`src/rtl/mips_pkg.sv`:
```
// Shared types and constants for the MIPS CPU front end.
package mips_pkg;

  typedef enum logic [1:0] {
    S_REQ  = 2'd0,
    S_WAIT = 2'd1,
    S_SKID = 2'd2
  } fetch_state_t;

  localparam logic [31:0] RESET_PC_DEFAULT = 32'h0000_3000;
  localparam logic [31:0] WORD_BYTES       = 32'd4;

  // Clears the byte-offset bits so every fetch address is word aligned.
  function automatic logic [31:0] align_word(input logic [31:0] addr);
    return addr & ~(WORD_BYTES - 32'd1);
  endfunction

endpackage

```
`src/rtl/if_id_reg.sv`:
```
// Fetch-to-decode register with a one-entry skid buffer that catches a
// memory word returning while decode is stalled.
module if_id_reg
  import mips_pkg::*;
(
  input  logic        clk,
  input  logic        rstn,
  input  logic        flush,
  input  logic        stall,
  input  logic        load_new,
  input  logic        load_skid,
  input  logic        skid_to_id,
  input  logic [31:0] new_instr,
  input  logic [31:0] new_pc,
  output logic        slot_free,
  output logic        id_valid,
  output logic [31:0] id_instr,
  output logic [31:0] id_pc,
  output logic [31:0] id_pc_plus4
);

  logic        skid_valid;
  logic [31:0] skid_instr;
  logic [31:0] skid_pc;

  assign slot_free = !id_valid || !stall;

  // Decode-facing register: a stalled slot holds, a free one drains unless refilled.
  always_ff @(posedge clk or negedge rstn) begin
    if (!rstn) begin
      id_valid    <= 1'b0;
      id_instr    <= '0;
      id_pc       <= '0;
      id_pc_plus4 <= '0;
    end else if (flush) begin
      id_valid <= 1'b0;
    end else if (load_new) begin
      id_valid    <= 1'b1;
      id_instr    <= new_instr;
      id_pc       <= new_pc;
      id_pc_plus4 <= new_pc + WORD_BYTES;
    end else if (skid_to_id && skid_valid) begin
      id_valid    <= 1'b1;
      id_instr    <= skid_instr;
      id_pc       <= skid_pc;
      id_pc_plus4 <= skid_pc + WORD_BYTES;
    end else if (!stall) begin
      id_valid <= 1'b0;
    end
  end

  always_ff @(posedge clk or negedge rstn) begin
    if (!rstn) begin
      skid_valid <= 1'b0;
      skid_instr <= '0;
      skid_pc    <= '0;
    end else if (flush) begin
      skid_valid <= 1'b0;
    end else if (load_skid) begin
      skid_valid <= 1'b1;
      skid_instr <= new_instr;
      skid_pc    <= new_pc;
    end else if (skid_to_id) begin
      skid_valid <= 1'b0;
    end
  end

endmodule

```
`src/rtl/fetch_stage.sv`:
```
// Instruction-fetch stage: PC, single-outstanding memory request FSM and
// redirect handling; the decode register lives in if_id_reg.
module fetch_stage
  import mips_pkg::*;
#(
  parameter logic [31:0] RESET_PC = RESET_PC_DEFAULT
) (
  input  logic        clk,
  input  logic        rstn,
  output logic        imem_req,
  output logic [31:0] imem_addr,
  input  logic [31:0] imem_rdata,
  input  logic        imem_valid,
  input  logic        stall,
  input  logic        redirect,
  input  logic [31:0] redirect_pc,
  output logic        id_valid,
  output logic [31:0] id_instr,
  output logic [31:0] id_pc,
  output logic [31:0] id_pc_plus4
);

  fetch_state_t state;
  logic [31:0]  pc;
  logic [31:0]  req_pc;
  logic         kill;
  logic         slot_free;
  logic         load_new;
  logic         load_skid;
  logic         skid_to_id;

  assign imem_req  = (state == S_REQ);
  assign imem_addr = pc;

  // A redirect suppresses every load so nothing fetched on the old path survives.
  always_comb begin
    load_new   = 1'b0;
    load_skid  = 1'b0;
    skid_to_id = 1'b0;
    if (!redirect) begin
      case (state)
        S_WAIT: begin
          if (imem_valid && !kill) begin
            load_new  = slot_free;
            load_skid = !slot_free;
          end
        end
        S_SKID:  skid_to_id = !stall;
        default: ;
      endcase
    end
  end

  always_ff @(posedge clk or negedge rstn) begin
    if (!rstn) begin
      state  <= S_REQ;
      pc     <= RESET_PC;
      req_pc <= '0;
      kill   <= 1'b0;
    end else begin
      case (state)
        S_REQ: begin
          req_pc <= pc;
          state  <= S_WAIT;
          if (redirect) begin
            pc   <= align_word(redirect_pc);
            kill <= 1'b1;
          end else begin
            pc <= pc + WORD_BYTES;
          end
        end
        S_WAIT: begin
          if (redirect) begin
            pc <= align_word(redirect_pc);
            if (imem_valid) begin
              kill  <= 1'b0;
              state <= S_REQ;
            end else begin
              kill <= 1'b1;
            end
          end else if (imem_valid) begin
            kill  <= 1'b0;
            state <= (kill || slot_free) ? S_REQ : S_SKID;
          end
        end
        S_SKID: begin
          if (redirect) begin
            pc    <= align_word(redirect_pc);
            state <= S_REQ;
          end else if (!stall) begin
            state <= S_REQ;
          end
        end
        default: state <= S_REQ;
      endcase
    end
  end

  if_id_reg u_if_id_reg (
    .clk         (clk),
    .rstn        (rstn),
    .flush       (redirect),
    .stall       (stall),
    .load_new    (load_new),
    .load_skid   (load_skid),
    .skid_to_id  (skid_to_id),
    .new_instr   (imem_rdata),
    .new_pc      (req_pc),
    .slot_free   (slot_free),
    .id_valid    (id_valid),
    .id_instr    (id_instr),
    .id_pc       (id_pc),
    .id_pc_plus4 (id_pc_plus4)
  );

endmodule

```
`config.mk`:
```
export PLATFORM = ihp-sg13g2
export DESIGN_NAME = fetch_stage
export DESIGN_NICKNAME = d
export VERILOG_FILES = /design/src/rtl/mips_pkg.sv /design/src/rtl/if_id_reg.sv /design/src/rtl/fetch_stage.sv
export SDC_FILE = /design/constraint.sdc
export NUM_CORES = 1
export LEC_CHECK = 0
export ABC_AREA = 0
export BUFFER_PORTS_ARGS = -buffer_cell sg13g2_buf_4
export CORE_ASPECT_RATIO = 1.5
export CORE_UTILIZATION = 60
export CTS_BUF_LIST = sg13g2_buf_8
export CTS_CLUSTER_DIAMETER = 80
export CTS_CLUSTER_SIZE = 6
export DETAILED_ROUTE_END_ITERATION = 8
export GPL_ROUTABILITY_DRIVEN = 0
export PLACE_DENSITY = 0.86
export SLEW_MARGIN = 10
export SYNTH_ARGS = -nofsm -noshare
export SYNTH_HDL_FRONTEND = slang
export SYNTH_SLANG_ARGS = --single-unit
```
`constraint.sdc`:
```
create_clock -name clk -period 2.48 [get_ports clk]
set_clock_uncertainty 0.05 [all_clocks]
set_input_delay 0.248 -clock clk [delete_from_list [all_inputs] [get_ports clk]]
set_output_delay 0.248 -clock clk [all_outputs]
set_load 0.02 [all_outputs]
```
==> results.yml, run 1 <==
outcome:
  outcome: "completed"
placed_design:
  post-place-cells: 1236
  dp_hpwl_um: 30300
  portBuffers: 190
critical_path:
  worst_r2r_endpoint: "imem_addr[30]"
  rrSetupSlack_ps: 600
  family_with_the_most_delay_on_the_worst_path: "simple AND/OR/NAND/NOR gates"
  cp-endpoint: "imem_addr[30]"
  critical_path_peak_fanout: 7
  critical_path_required_ps: 2580
  ff2ff_path_depth: 6
  cp.arrival_ps: 1990
  end_kind: "flop"
  startpoint_class: "flop"
  crit_path_max_incr_delay_ps: 340
  path_depth: 6
  worstPathBufferInverterCount: 0
  worstPathCellList: "nand3_1, nor2_1, nand3_1, nor2_1, and3_1, nor3_1"
  timing.critical_path.from: "imem_addr[2]"
  cpMaxStageDelayCell: "sg13g2_nand3_1"
  critical_path.reg2reg.startpoint: "imem_addr[2]"
  criticalPathCategory: "reg -> reg"
die:
  num_rows: 58
  io_pins: 199
  floorplan.core_area_um2: 32500
  initial_core_utilization_pct: 61.3
  floorplan.tapcells: 0
  die_area_um2: 47400
  die_height_um: 258
  die_w_um: 184
route:
  detail_route.wl_per_cell_um: 29.5
  route.vias.total: 8346
  totalWireLength_um: 37900
  avgViaCountPerCell: 6.49
  drt_drc_violations_left: 0
  drt_iter0_drc: 510
  drt-pass1-iter-count: 5
  postRouteAntennaNets: 0
cells_and_area:
  area_growth_syn_to_layout_pct: 20.4
  fin_cells: 1286
  antenna_cells: 0
  final_net_count: 1353
  drive_gt1_share_pct: 20.2
  fillerInstances: 1321
  finish.utilization_pct: 73.7
timing:
  setup_total_negative_slack_ps: 0
  setup_viol_count_final: 0
  min_period_ps: 1880
  finalMaxSlewViolations: 0
  drv_fanout: 0
  worst_margin_slew_ps: 407
  rsz0062_at_grt: "no"
  final.period_utilization_pct: 76.0
  fmaxAchievable_mhz: 531
  timing.slew.headroom_pct: 83.8
  finalHoldViolations: 0
cts:
  tritoncts: "done"
  cts_resized: 0
  post_cts_hold_buffer_count: 0
  cts.reportedPaths.clkPinSlew_ps: 30
  number_of_post_cts_setup_repair_buffers: 0
  cts_sinks: 219
  worst_skew_pair.late_latency_ps: 280
  cts_root_buf: "sg13g2_buf_8"
  max-clock-path-buffers: 3
  tritoncts.num_buffers: 46
  cts_htree_levels: 3
synth:
  synth.cell_area_um2: 19900
  yosys-top-cells-area: "sg13g2_dfrbpq_1 54%, sg13g2_mux2_1 17%, sg13g2_o21ai_1 3.0%"
  yosys_warning_count: 1
  ys_seq_elements: 219
  yosysTopAreaCellShare_pct: 53.9
  synth_largest_area_cell: "sg13g2_dfrbpq_1"
  synth.lib_cells_used.distinct: 34
  avgSynthCellArea_um2: 19.7
  synth_most_common_cell: "sg13g2_dfrbpq_1"
  synth_common_cells: "219 x sg13g2_dfrbpq_1, 190 x sg13g2_mux2_1, 73 x sg13g2_nand2_1"
  synth_cells: 1009
  postSynth.topFlopCell: "sg13g2_dfrbpq_1"
  synth_sequential_area_ratio_pct: 53.9
global_route:
  grt_first_pass_wirelength_um: 59200
  grt_antenna_before_repair: 0
  grt_remaining_overflow: 0
  globalRouteTotalUtil_pct: 10.7
  grt_max_degree: 9
  vias_in_the_first_global_route: 8588
power_and_ir_drop:
  power.total_mw: 9.98
  pwr_per_cell_area_nw_per_um2: 416
  static-leakage-power_nw: 728
  peakVddDrop_v: 0.00370
hold_path:
  worst_hold_path_type: "in -> reg"
job:
  drv.max_cap_violation_count: 0
[layout by cell type, fill, tap and decap left out, drive strengths merged, types with 6 or more instances in the layout]
| cell | instances |
|---|---|
| a21o | 7 |
| a21oi | 61 |
| a221oi | 14 |
| a22oi | 18 |
| and2 | 16 |
| and3 | 14 |
| and4 | 10 |
| buf | 363 |
| dfrbpq | 219 |
| inv | 28 |
| mux2 | 194 |
| nand2 | 73 |
| nand2b | 15 |
| nand3 | 29 |
| nand4 | 22 |
| nor2 | 54 |
| nor3 | 23 |
| nor4 | 8 |
| o21ai | 65 |
| tielo | 6 |
| xnor2 | 21 |
| xor2 | 13 |
[sequential cells by signal (all words and copies together) (netlist names)]
name	cells
state	2
u_if_id_reg.skid_valid	1
req_pc	30
u_if_id_reg.id_pc	30
u_if_id_reg.id_pc_plus4	30
u_if_id_reg.skid_pc	30
u_if_id_reg.id_instr	32
u_if_id_reg.skid_instr	32
imem_addr	30
kill	1
u_if_id_reg.id_valid	1
[where the power goes]
group / internal, mW / switching, mW
registers: 5.61 / 0.362
logic: 0.858 / 0.763
clock network: 1.48 / 0.909
total: 7.95 / 2.03
[worst min path at each step]
stage	start	endpoint	slack (ps)	depth (start not counted)
detailed placement	u_if_id_reg.id_pc_plus4[25]	u_if_id_reg.id_pc_plus4[25]	230	2
finish	imem_valid	state[0]	80	2
floorplan	kill	kill	230	2
CTS	imem_valid	state[0]	70	2
global placement	u_if_id_reg.id_pc_plus4[12]	u_if_id_reg.id_pc_plus4[12]	220	2
global route	imem_valid	state[0]	60	2
[worst reg2reg max path: cells and delay by family (launching register included)]
kind	cells	stage delay, ps
DFF	1	270
and+or+nand+nor	6	1440
[metrics by stage]
| step | setup WS, ps | instance area (um^2) | hold WS [ps] |
|---|---|---|---|
| after floorplan | 1060 | 20000 | 227 |
| after global placement | 599 | 22800 | 225 |
| after detailed placement | 545 | 22800 | 233 |
| after CTS | 637 | 24000 | 66.2 |
| after global routing | 419 | 24000 | 62.6 |
| final | 596 | 24000 | 84.1 |
[logic make-up (layout without fill, tap and decap cells)]
kind of cell / Yosys count / in the layout / share of synthesized area (%)
simple gates: 277 / 277 / 12.5
flops: 219 / 219 / 53.9
mux: 194 / 194 / 17.7
compound gates: 165 / 165 / 8.18
buf+inv: 119 / 391 / 5.25
xor+xnor: 34 / 34 / 2.48
other cells: 1 / 6 / 0.0364
[final cells by class]
cell class              instances  area [um^2]  share of cell area, %
clock buffers                  50         1180                   4.92
inverters                      28          154                  0.643
tie cells                       6         43.5                  0.182
flip-flops and latches        219        10700                   44.7
multi-input cells             670         8140                   34.0
repair buffers                313         3730                   15.6
[metal layers]
layer | up-vias | GRT usage (%) | routed length (um)
Metal1 | 4284 | - | -
Metal2 | 3831 | 28.0 | 20300
Metal3 | 226 | 15.8 | 16300
Metal4 | 5 | 0.312 | 1280
Metal5 | - | 0 | 11
Power figures use the tool's default switching activity.
==> run 2: changes to the inputs <==
--- a/config.mk
+++ b/config.mk
@@ -8,13 +8,13 @@
 export ABC_AREA = 0
 export BUFFER_PORTS_ARGS = -buffer_cell sg13g2_buf_4
 export CORE_ASPECT_RATIO = 1.5
-export CORE_UTILIZATION = 60
+export CORE_UTILIZATION = 52
 export CTS_BUF_LIST = sg13g2_buf_8
 export CTS_CLUSTER_DIAMETER = 80
 export CTS_CLUSTER_SIZE = 6
 export DETAILED_ROUTE_END_ITERATION = 8
 export GPL_ROUTABILITY_DRIVEN = 0
-export PLACE_DENSITY = 0.86
+export PLACE_DENSITY = 0.79
 export SLEW_MARGIN = 10
 export SYNTH_ARGS = -nofsm -noshare
 export SYNTH_HDL_FRONTEND = slang
==> constraint.sdc (replaced) <==
create_clock -name clk -period 1.6 [get_ports clk]
set_clock_uncertainty 0.05 [all_clocks]
set_input_delay 0.16 -clock clk [delete_from_list [all_inputs] [get_ports clk]]
set_output_delay 0.16 -clock clk [all_outputs]
set_load 0.02 [all_outputs]
==> run 2 against run 1 <==
Largest cell class unchanged. Clock power up 56%. Critical endpoint is now u_if_id_reg.id_instr[19]. Core utilization down 8.2 points. First-iteration DRC count down 4.9%.
==> results.yml, run 2 (same netlist as run 1, synthesis figures left out) <==
timing:
  final.period_utilization_pct: 95.0
  drv_fanout: 0
  finalHoldViolations: 0
  fmaxAchievable_mhz: 658
  finalMaxSlewViolations: 0
  min_period_ps: 1520
  timing.slew.headroom_pct: 88.9
  worst_margin_slew_ps: 279
  setup_viol_count_final: 0
  rsz0062_at_grt: "no"
cells_and_area:
  area_growth_syn_to_layout_pct: 24.8
  antenna_cells: 0
  finish.utilization_pct: 65.5
  commonest_non_fill_non_tap_cell_in_the_layout: "sg13g2_dfrbpq_1"
  final_net_count: 1432
  most_used_cells_in_the_layout_excluding_fill_and_tap_cells: "219 x sg13g2_dfrbpq_1, 207 x sg13g2_buf_4, 190 x sg13g2_mux2_1"
  drive_gt1_share_pct: 22.3
  layout_top_registers: "u_if_id_reg.id_instr: 32 flops, u_if_id_reg.skid_instr: 32 flops"
  stdcell_area_um2: 24900
critical_path:
  worst_r2r_endpoint: "u_if_id_reg.id_instr[19]"
  criticalPathCategory: "reg -> reg"
  critical_path_peak_fanout: 8
  timing.critical_path.from: "u_if_id_reg.id_valid"
  startpoint_class: "flop"
  end_kind: "flop"
  critical_path.reg2reg.startpoint: "u_if_id_reg.id_valid"
  ff2ff_path_depth: 8
  critical_path_required_ps: 1700
  cp.arrival_ps: 1620
  rrSetupSlack_ps: 80
global_route:
  globalRouteTotalUtil_pct: 9.57
  vias_in_the_first_global_route: 8779
  grt_antenna_before_repair: 0
  grt_first_pass_wirelength_um: 60800
  grt_remaining_overflow: 0
  grt_max_degree: 9
power_and_ir_drop:
  pwr_per_cell_area_nw_per_um2: 627
  power_report.internal_total_mw: 12.4
  power.share.clock_pct: 23.9
  register_share_of_total_power_pct: 58.7
  power.combinational.fraction_pct: 17.4
  power.total_mw: 15.6
  peakVddDrop_v: 0.0138
  static-leakage-power_nw: 1020
  p_sw_share_pct: 20.6
  switching_power_mw: 3.21
die:
  floorplan.core_area_um2: 38000
  die_height_um: 275
  die_area_um2: 53500
  initial_core_utilization_pct: 52.5
  floorplan.tapcells: 0
  die_w_um: 195
  num_rows: 63
  io_pins: 199
route:
  drt_drc_violations_left: 0
  avgViaCountPerCell: 6.22
  totalWireLength_um: 39000
  drt-metal2-wl_um: 20700
  route.vias.total: 8491
  top_signal_layer_used: "Metal5"
  detail_route.wl_per_cell_um: 28.5
  postRouteAntennaNets: 0
  routed-wl-metal3_um: 16900
  drt_iter0_drc: 485
  drt-pass1-iter-count: 4
  detailroute.wirelength.metal4_um: 1360
outcome:
  outcome: "completed"
hold_path:
  min_delay_src: "redirect_pc[21]"
  worst_hold_path_type: "in -> reg"
  hold-path-cell-count: 3
  min_delay_worst_endpoint: "imem_addr[21]"
cts:
  tritoncts.num_buffers: 46
  tritoncts: "done"
  max-clock-path-buffers: 3
  cts_root_buf: "sg13g2_buf_8"
  cts.reportedPaths.clkPinSlew_ps: 30
  worst_skew_pair.late_latency_ps: 280
  cts_sinks: 219
  cts_htree_levels: 3
placed_design:
  portBuffers: 190
  dp_hpwl_um: 31100
  placedInstanceArea_um2: 23500
job:
  drv.max_cap_violation_count: 0
-- run 2: cell types whose count changed in the layout (fill, tap and decap cells not counted), sizes merged --
cell         before  now
buf             363  436
dlygate4sd3       0    6
-- run 2: timing repair --
action	CTS	global route
hold endpoints to repair	2	4
pin swaps	0	3
setup buffers	0	0
hold buffers	2	4
gates resized for setup	6	16
setup endpoints to repair	28	60
-- run 2: layout make-up --
class,count,area (um^2)
multi-input cells,670,8160
inverters,28,154
repair buffers,392,4590
fillers,1751,13100
clock buffers,50,1180
flip-flops and latches,219,10700
tie cells,6,43.5
-- run 2: worst max-delay path, stage by stage (launching register included) --
cell,delay [ps]
sg13g2_dfrbpq_1,190
sg13g2_a21oi_1,110
sg13g2_and4_2,250
sg13g2_buf_4,140
sg13g2_buf_8,90
sg13g2_buf_4,130
sg13g2_buf_4,140
sg13g2_mux2_1,180
sg13g2_mux2_1,110
-- run 2: worst max path at each step --
stage,endpoint,slack [ps],cells after the start
after floorplan,u_if_id_reg.id_pc_plus4[29],180,9
after global placement,u_if_id_reg.id_instr[25],50,8
after detailed placement,u_if_id_reg.id_instr[2],-200,9
after CTS,u_if_id_reg.id_instr[23],20,8
after global routing,imem_req,2,7
final,u_if_id_reg.id_instr[19],80,8
-- run 2: power by group through the flow --
| stage | sequential, mW | clock, mW | combinational [mW] |
|---|---|---|---|
| floorplan | 9.41 | 0 | 1.15 |
| detailed placement | 9.22 | 0 | 2.70 |
| global route | 9.25 | 3.98 | 2.93 |
| CTS | 9.16 | 3.77 | 2.73 |
| finish | 9.16 | 3.73 | 2.71 |
| global placement | 9.19 | 0 | 2.65 |
-- run 2: routing by layer --
metal / up-vias / GRT usage [%]
Metal2: 3825 / 24.3
Metal1: 4453 / -
Metal4: 4 / 0.354
Metal3: 209 / 14.7
Metal5: - / 0
-- run 2: metrics by stage --
stage,TNS [ps],setup WS [ps],std cells,hold slack (ps)
after global routing,0,2.03,1365,1.64
after detailed placement,-4390,-197,1309,229
after global placement,0,48.5,1308,225
after floorplan,0,175,1014,184
after CTS,0,16.9,1361,3.40
final,0,80.7,1365,26.8
==> run 3: changes to the inputs <==
--- a/config.mk
+++ b/config.mk
@@ -5,10 +5,10 @@
 export SDC_FILE = /design/constraint.sdc
 export NUM_CORES = 1
 export LEC_CHECK = 0
-export ABC_AREA = 0
+export ABC_AREA = 1
 export BUFFER_PORTS_ARGS = -buffer_cell sg13g2_buf_4
 export CORE_ASPECT_RATIO = 1.5
-export CORE_UTILIZATION = 52
+export CORE_UTILIZATION = 51
 export CTS_BUF_LIST = sg13g2_buf_8
 export CTS_CLUSTER_DIAMETER = 80
 export CTS_CLUSTER_SIZE = 6
==> run 3 against run 2 <==
Cell area increased by 1.4%. Die area is 5.5% lower. Highest routed layer is now Metal4. Critical path type unchanged. Combinational power is 15% higher. Hold slack better by 14 ps. Register-to-register slack got worse by 1200 ps. Global-route usage grew 1.2 points. Clock power is 2% higher. The flow now finishes with violations (negative setup slack). First-iteration DRC count is 27% higher. Via count grew 9.8%. Largest cell class unchanged. Critical path depth up 25.
==> results.yml, run 3 <==
cts:
  tritoncts: "done"
  cts.reportedPaths.clkPinSlew_ps: 30
  worst_skew_pair.late_latency_ps: 270
  cts_root_buf: "sg13g2_buf_8"
  tritoncts.num_buffers: 46
  max-clock-path-buffers: 3
  cts_sinks: 219
  cts_htree_levels: 3
power_and_ir_drop:
  register_share_of_total_power_pct: 57.0
  power_report.internal_total_mw: 12.6
  power.share.clock_pct: 23.6
  pwr_per_cell_area_nw_per_um2: 638
  peakVddDrop_v: 0.00941
  p_sw_share_pct: 21.8
  power.total_mw: 16.1
  static-leakage-power_nw: 827
  switching_power_mw: 3.51
  power.combinational.fraction_pct: 19.4
synth:
  synth_sequential_area_ratio_pct: 58.7
  synth_largest_area_cell: "sg13g2_dfrbpq_1"
  postSynth.topFlopCell: "sg13g2_dfrbpq_1"
  yosys_warning_count: 1
  synth_common_cells: "219 x sg13g2_dfrbpq_1, 162 x sg13g2_nand2_1, 117 x sg13g2_o21ai_1"
  yosys-top-cells-area: "sg13g2_dfrbpq_1 59%, sg13g2_nand2_1 6.4%, sg13g2_o21ai_1 5.8%"
  synth_most_common_cell: "sg13g2_dfrbpq_1"
  synth.lib_cells_used.distinct: 27
  ys_seq_elements: 219
  synth.cell_area_um2: 18300
  avgSynthCellArea_um2: 17.1
  yosysTopAreaCellShare_pct: 58.7
  synth_cells: 1070
critical_path:
  cpMaxStageDelayCell: "sg13g2_dfrbpq_2"
  end_kind: "flop"
  criticalPathCategory: "reg -> reg"
  worstPathBufferInverterCount: 27
  worst_path_most_repeated_cell: "sg13g2_buf_1"
  family_with_the_most_delay_on_the_worst_path: "buffers and inverters"
  cp.arrival_ps: 2860
  crit_path_max_incr_delay_ps: 180
  critical_path_peak_fanout: 6
  startpoint_class: "flop"
  critical_path_required_ps: 1690
cells_and_area:
  commonest_non_fill_non_tap_cell_in_the_layout: "sg13g2_buf_1"
  antenna_cells: 0
  final_net_count: 1677
  drive_gt1_share_pct: 24.6
  fillerInstances: 1464
  area_growth_syn_to_layout_pct: 37.9
  finish.utilization_pct: 72.1
  layout_top_registers: "u_if_id_reg.id_instr: 32 flops, u_if_id_reg.skid_instr: 32 flops"
  most_used_cells_in_the_layout_excluding_fill_and_tap_cells: "280 x sg13g2_buf_1, 214 x sg13g2_dfrbpq_1, 206 x sg13g2_buf_4"
route:
  routed-wl-metal3_um: 17100
  drt-pass1-iter-count: 5
  detail_route.wl_per_cell_um: 25.1
  postRouteAntennaNets: 0
  detailroute.wirelength.metal4_um: 1770
  avgViaCountPerCell: 5.75
  totalWireLength_um: 40600
  route.vias.total: 9324
  drt_drc_violations_left: 0
  drt_iter0_drc: 618
  drt-metal2-wl_um: 21700
timing:
  rsz0062_at_grt: "yes"
  finalHoldViolations: 0
  timing.slew.headroom_pct: 89.4
  min_period_ps: 2770
  drv_fanout: 0
  final.period_utilization_pct: 173
  fin_worst_setup_slack_ps: -1170
  worst_margin_slew_ps: 266
  fmaxAchievable_mhz: 361
  finalMaxSlewViolations: 0
  setup_viol_count_final: 42
global_route:
  grt_first_pass_wirelength_um: 65300
  grt_remaining_overflow: 0
  grt_antenna_before_repair: 0
  vias_in_the_first_global_route: 9722
  grt_max_degree: 9
  globalRouteTotalUtil_pct: 10.8
die:
  floorplan.tapcells: 0
  io_pins: 199
  die_w_um: 190
  num_rows: 60
  die_area_um2: 50600
  initial_core_utilization_pct: 52.3
  die_height_um: 267
  floorplan.core_area_um2: 34900
placed_design:
  dp_hpwl_um: 29900
  portBuffers: 190
hold_path:
  worst_hold_path_type: "in -> reg"
job:
  drv.max_cap_violation_count: 0
outcome:
  outcome: "finished, violations left"
  failed_checks: "negative setup slack"
-- run 3: changes by cell type after synthesis, moves of 16 or more --
| cell | change |
|---|---|
| sg13g2_a21o_1 | +28 |
| sg13g2_a21oi_1 | +43 |
| sg13g2_a22oi_1 | +20 |
| sg13g2_and2_1 | -16 |
| sg13g2_buf_2 | -18 |
| sg13g2_inv_1 | +85 |
| sg13g2_mux2_1 | -153 |
| sg13g2_nand2_1 | +89 |
| sg13g2_nor2_1 | +24 |
| sg13g2_o21ai_1 | +52 |
-- run 3: what timing repair did --
action | CTS | global route
gates resized for setup | 39 | 63
pin swaps | 14 | 17
setup buffers | 135 | 26
endpoints found under the setup margin | 59 | 97
hold buffers | 0 | 3
endpoints found under the hold margin | 0 | 3
-- run 3: layout make-up --
class	count	area [um^2]	share of cell area, %
clock buffer	50	1180	4.68
clock inverter	11	59.9	0.238
inverter	113	624	2.48
multi-input combinational	666	6600	26.2
sequential	219	10700	42.6
tie	6	43.5	0.173
timing repair buffer	556	5960	23.7
-- run 3: cells by family after synthesis --
family	Yosys count	share of synthesized area, %
buffers and inverters	184	6.34
xor gates and xnor gates	26	2.07
DFF	219	58.7
muxes	37	3.67
AOI/OAI and AO/OA	294	15.7
other	1	0.0397
and+or+nand+nor	309	13.5
-- run 3: per-layer routing --
metal   share of wire [%]  global-route usage, %  vias up
Metal3                 42                   16.0      276
Metal4                4.3                  0.494        0
Metal5                  0                      0        -
Metal1                  -                      -     4819
Metal2                 54                   28.0     4229
-- run 3: worst paths after layout --
path                       cells after the start  slack [ps]                          to                     from
setup / recovery                              33       -1170        u_if_id_reg.id_pc[5]                     kill
hold / removal                                 2          40  u_if_id_reg.skid_instr[28]           imem_rdata[28]
setup reg to reg                              33       -1170        u_if_id_reg.id_pc[5]                     kill
hold reg to reg                                2         240     u_if_id_reg.skid_pc[24]  u_if_id_reg.skid_pc[24]
max in group asynchronous                      4         880    u_if_id_reg.id_instr[21]                     rstn
min in group asynchronous                      2         210   u_if_id_reg.skid_instr[4]                     rstn
-- run 3: metrics by stage --
step           hold WS (ps)  cell area, um^2  setup TNS [ps]  setup WS, ps  cells
2_1_floorplan           184            18400          -23510         -1130   1075
3_3_place_gp            228            23000          -23550         -1000   1492
3_5_place_dp            232            23000          -27920         -1120   1492
4_1_cts                1.12            25400          -26270          -921   1681
5_1_grt                10.7            25200          -33060         -1380   1621
6_report               41.0            25200          -25040         -1170   1621
-- run 3: power by group through the flow --
| stage | combinational (mW) | sequential, mW | clock, mW |
|---|---|---|---|
| floorplan | 0.941 | 9.53 | 0 |
| global placement | 2.88 | 9.17 | 0 |
| detailed placement | 2.95 | 9.20 | 0 |
| CTS | 3.09 | 9.16 | 3.81 |
| global route | 3.39 | 9.23 | 4.03 |
| finish | 3.11 | 9.16 | 3.80 |
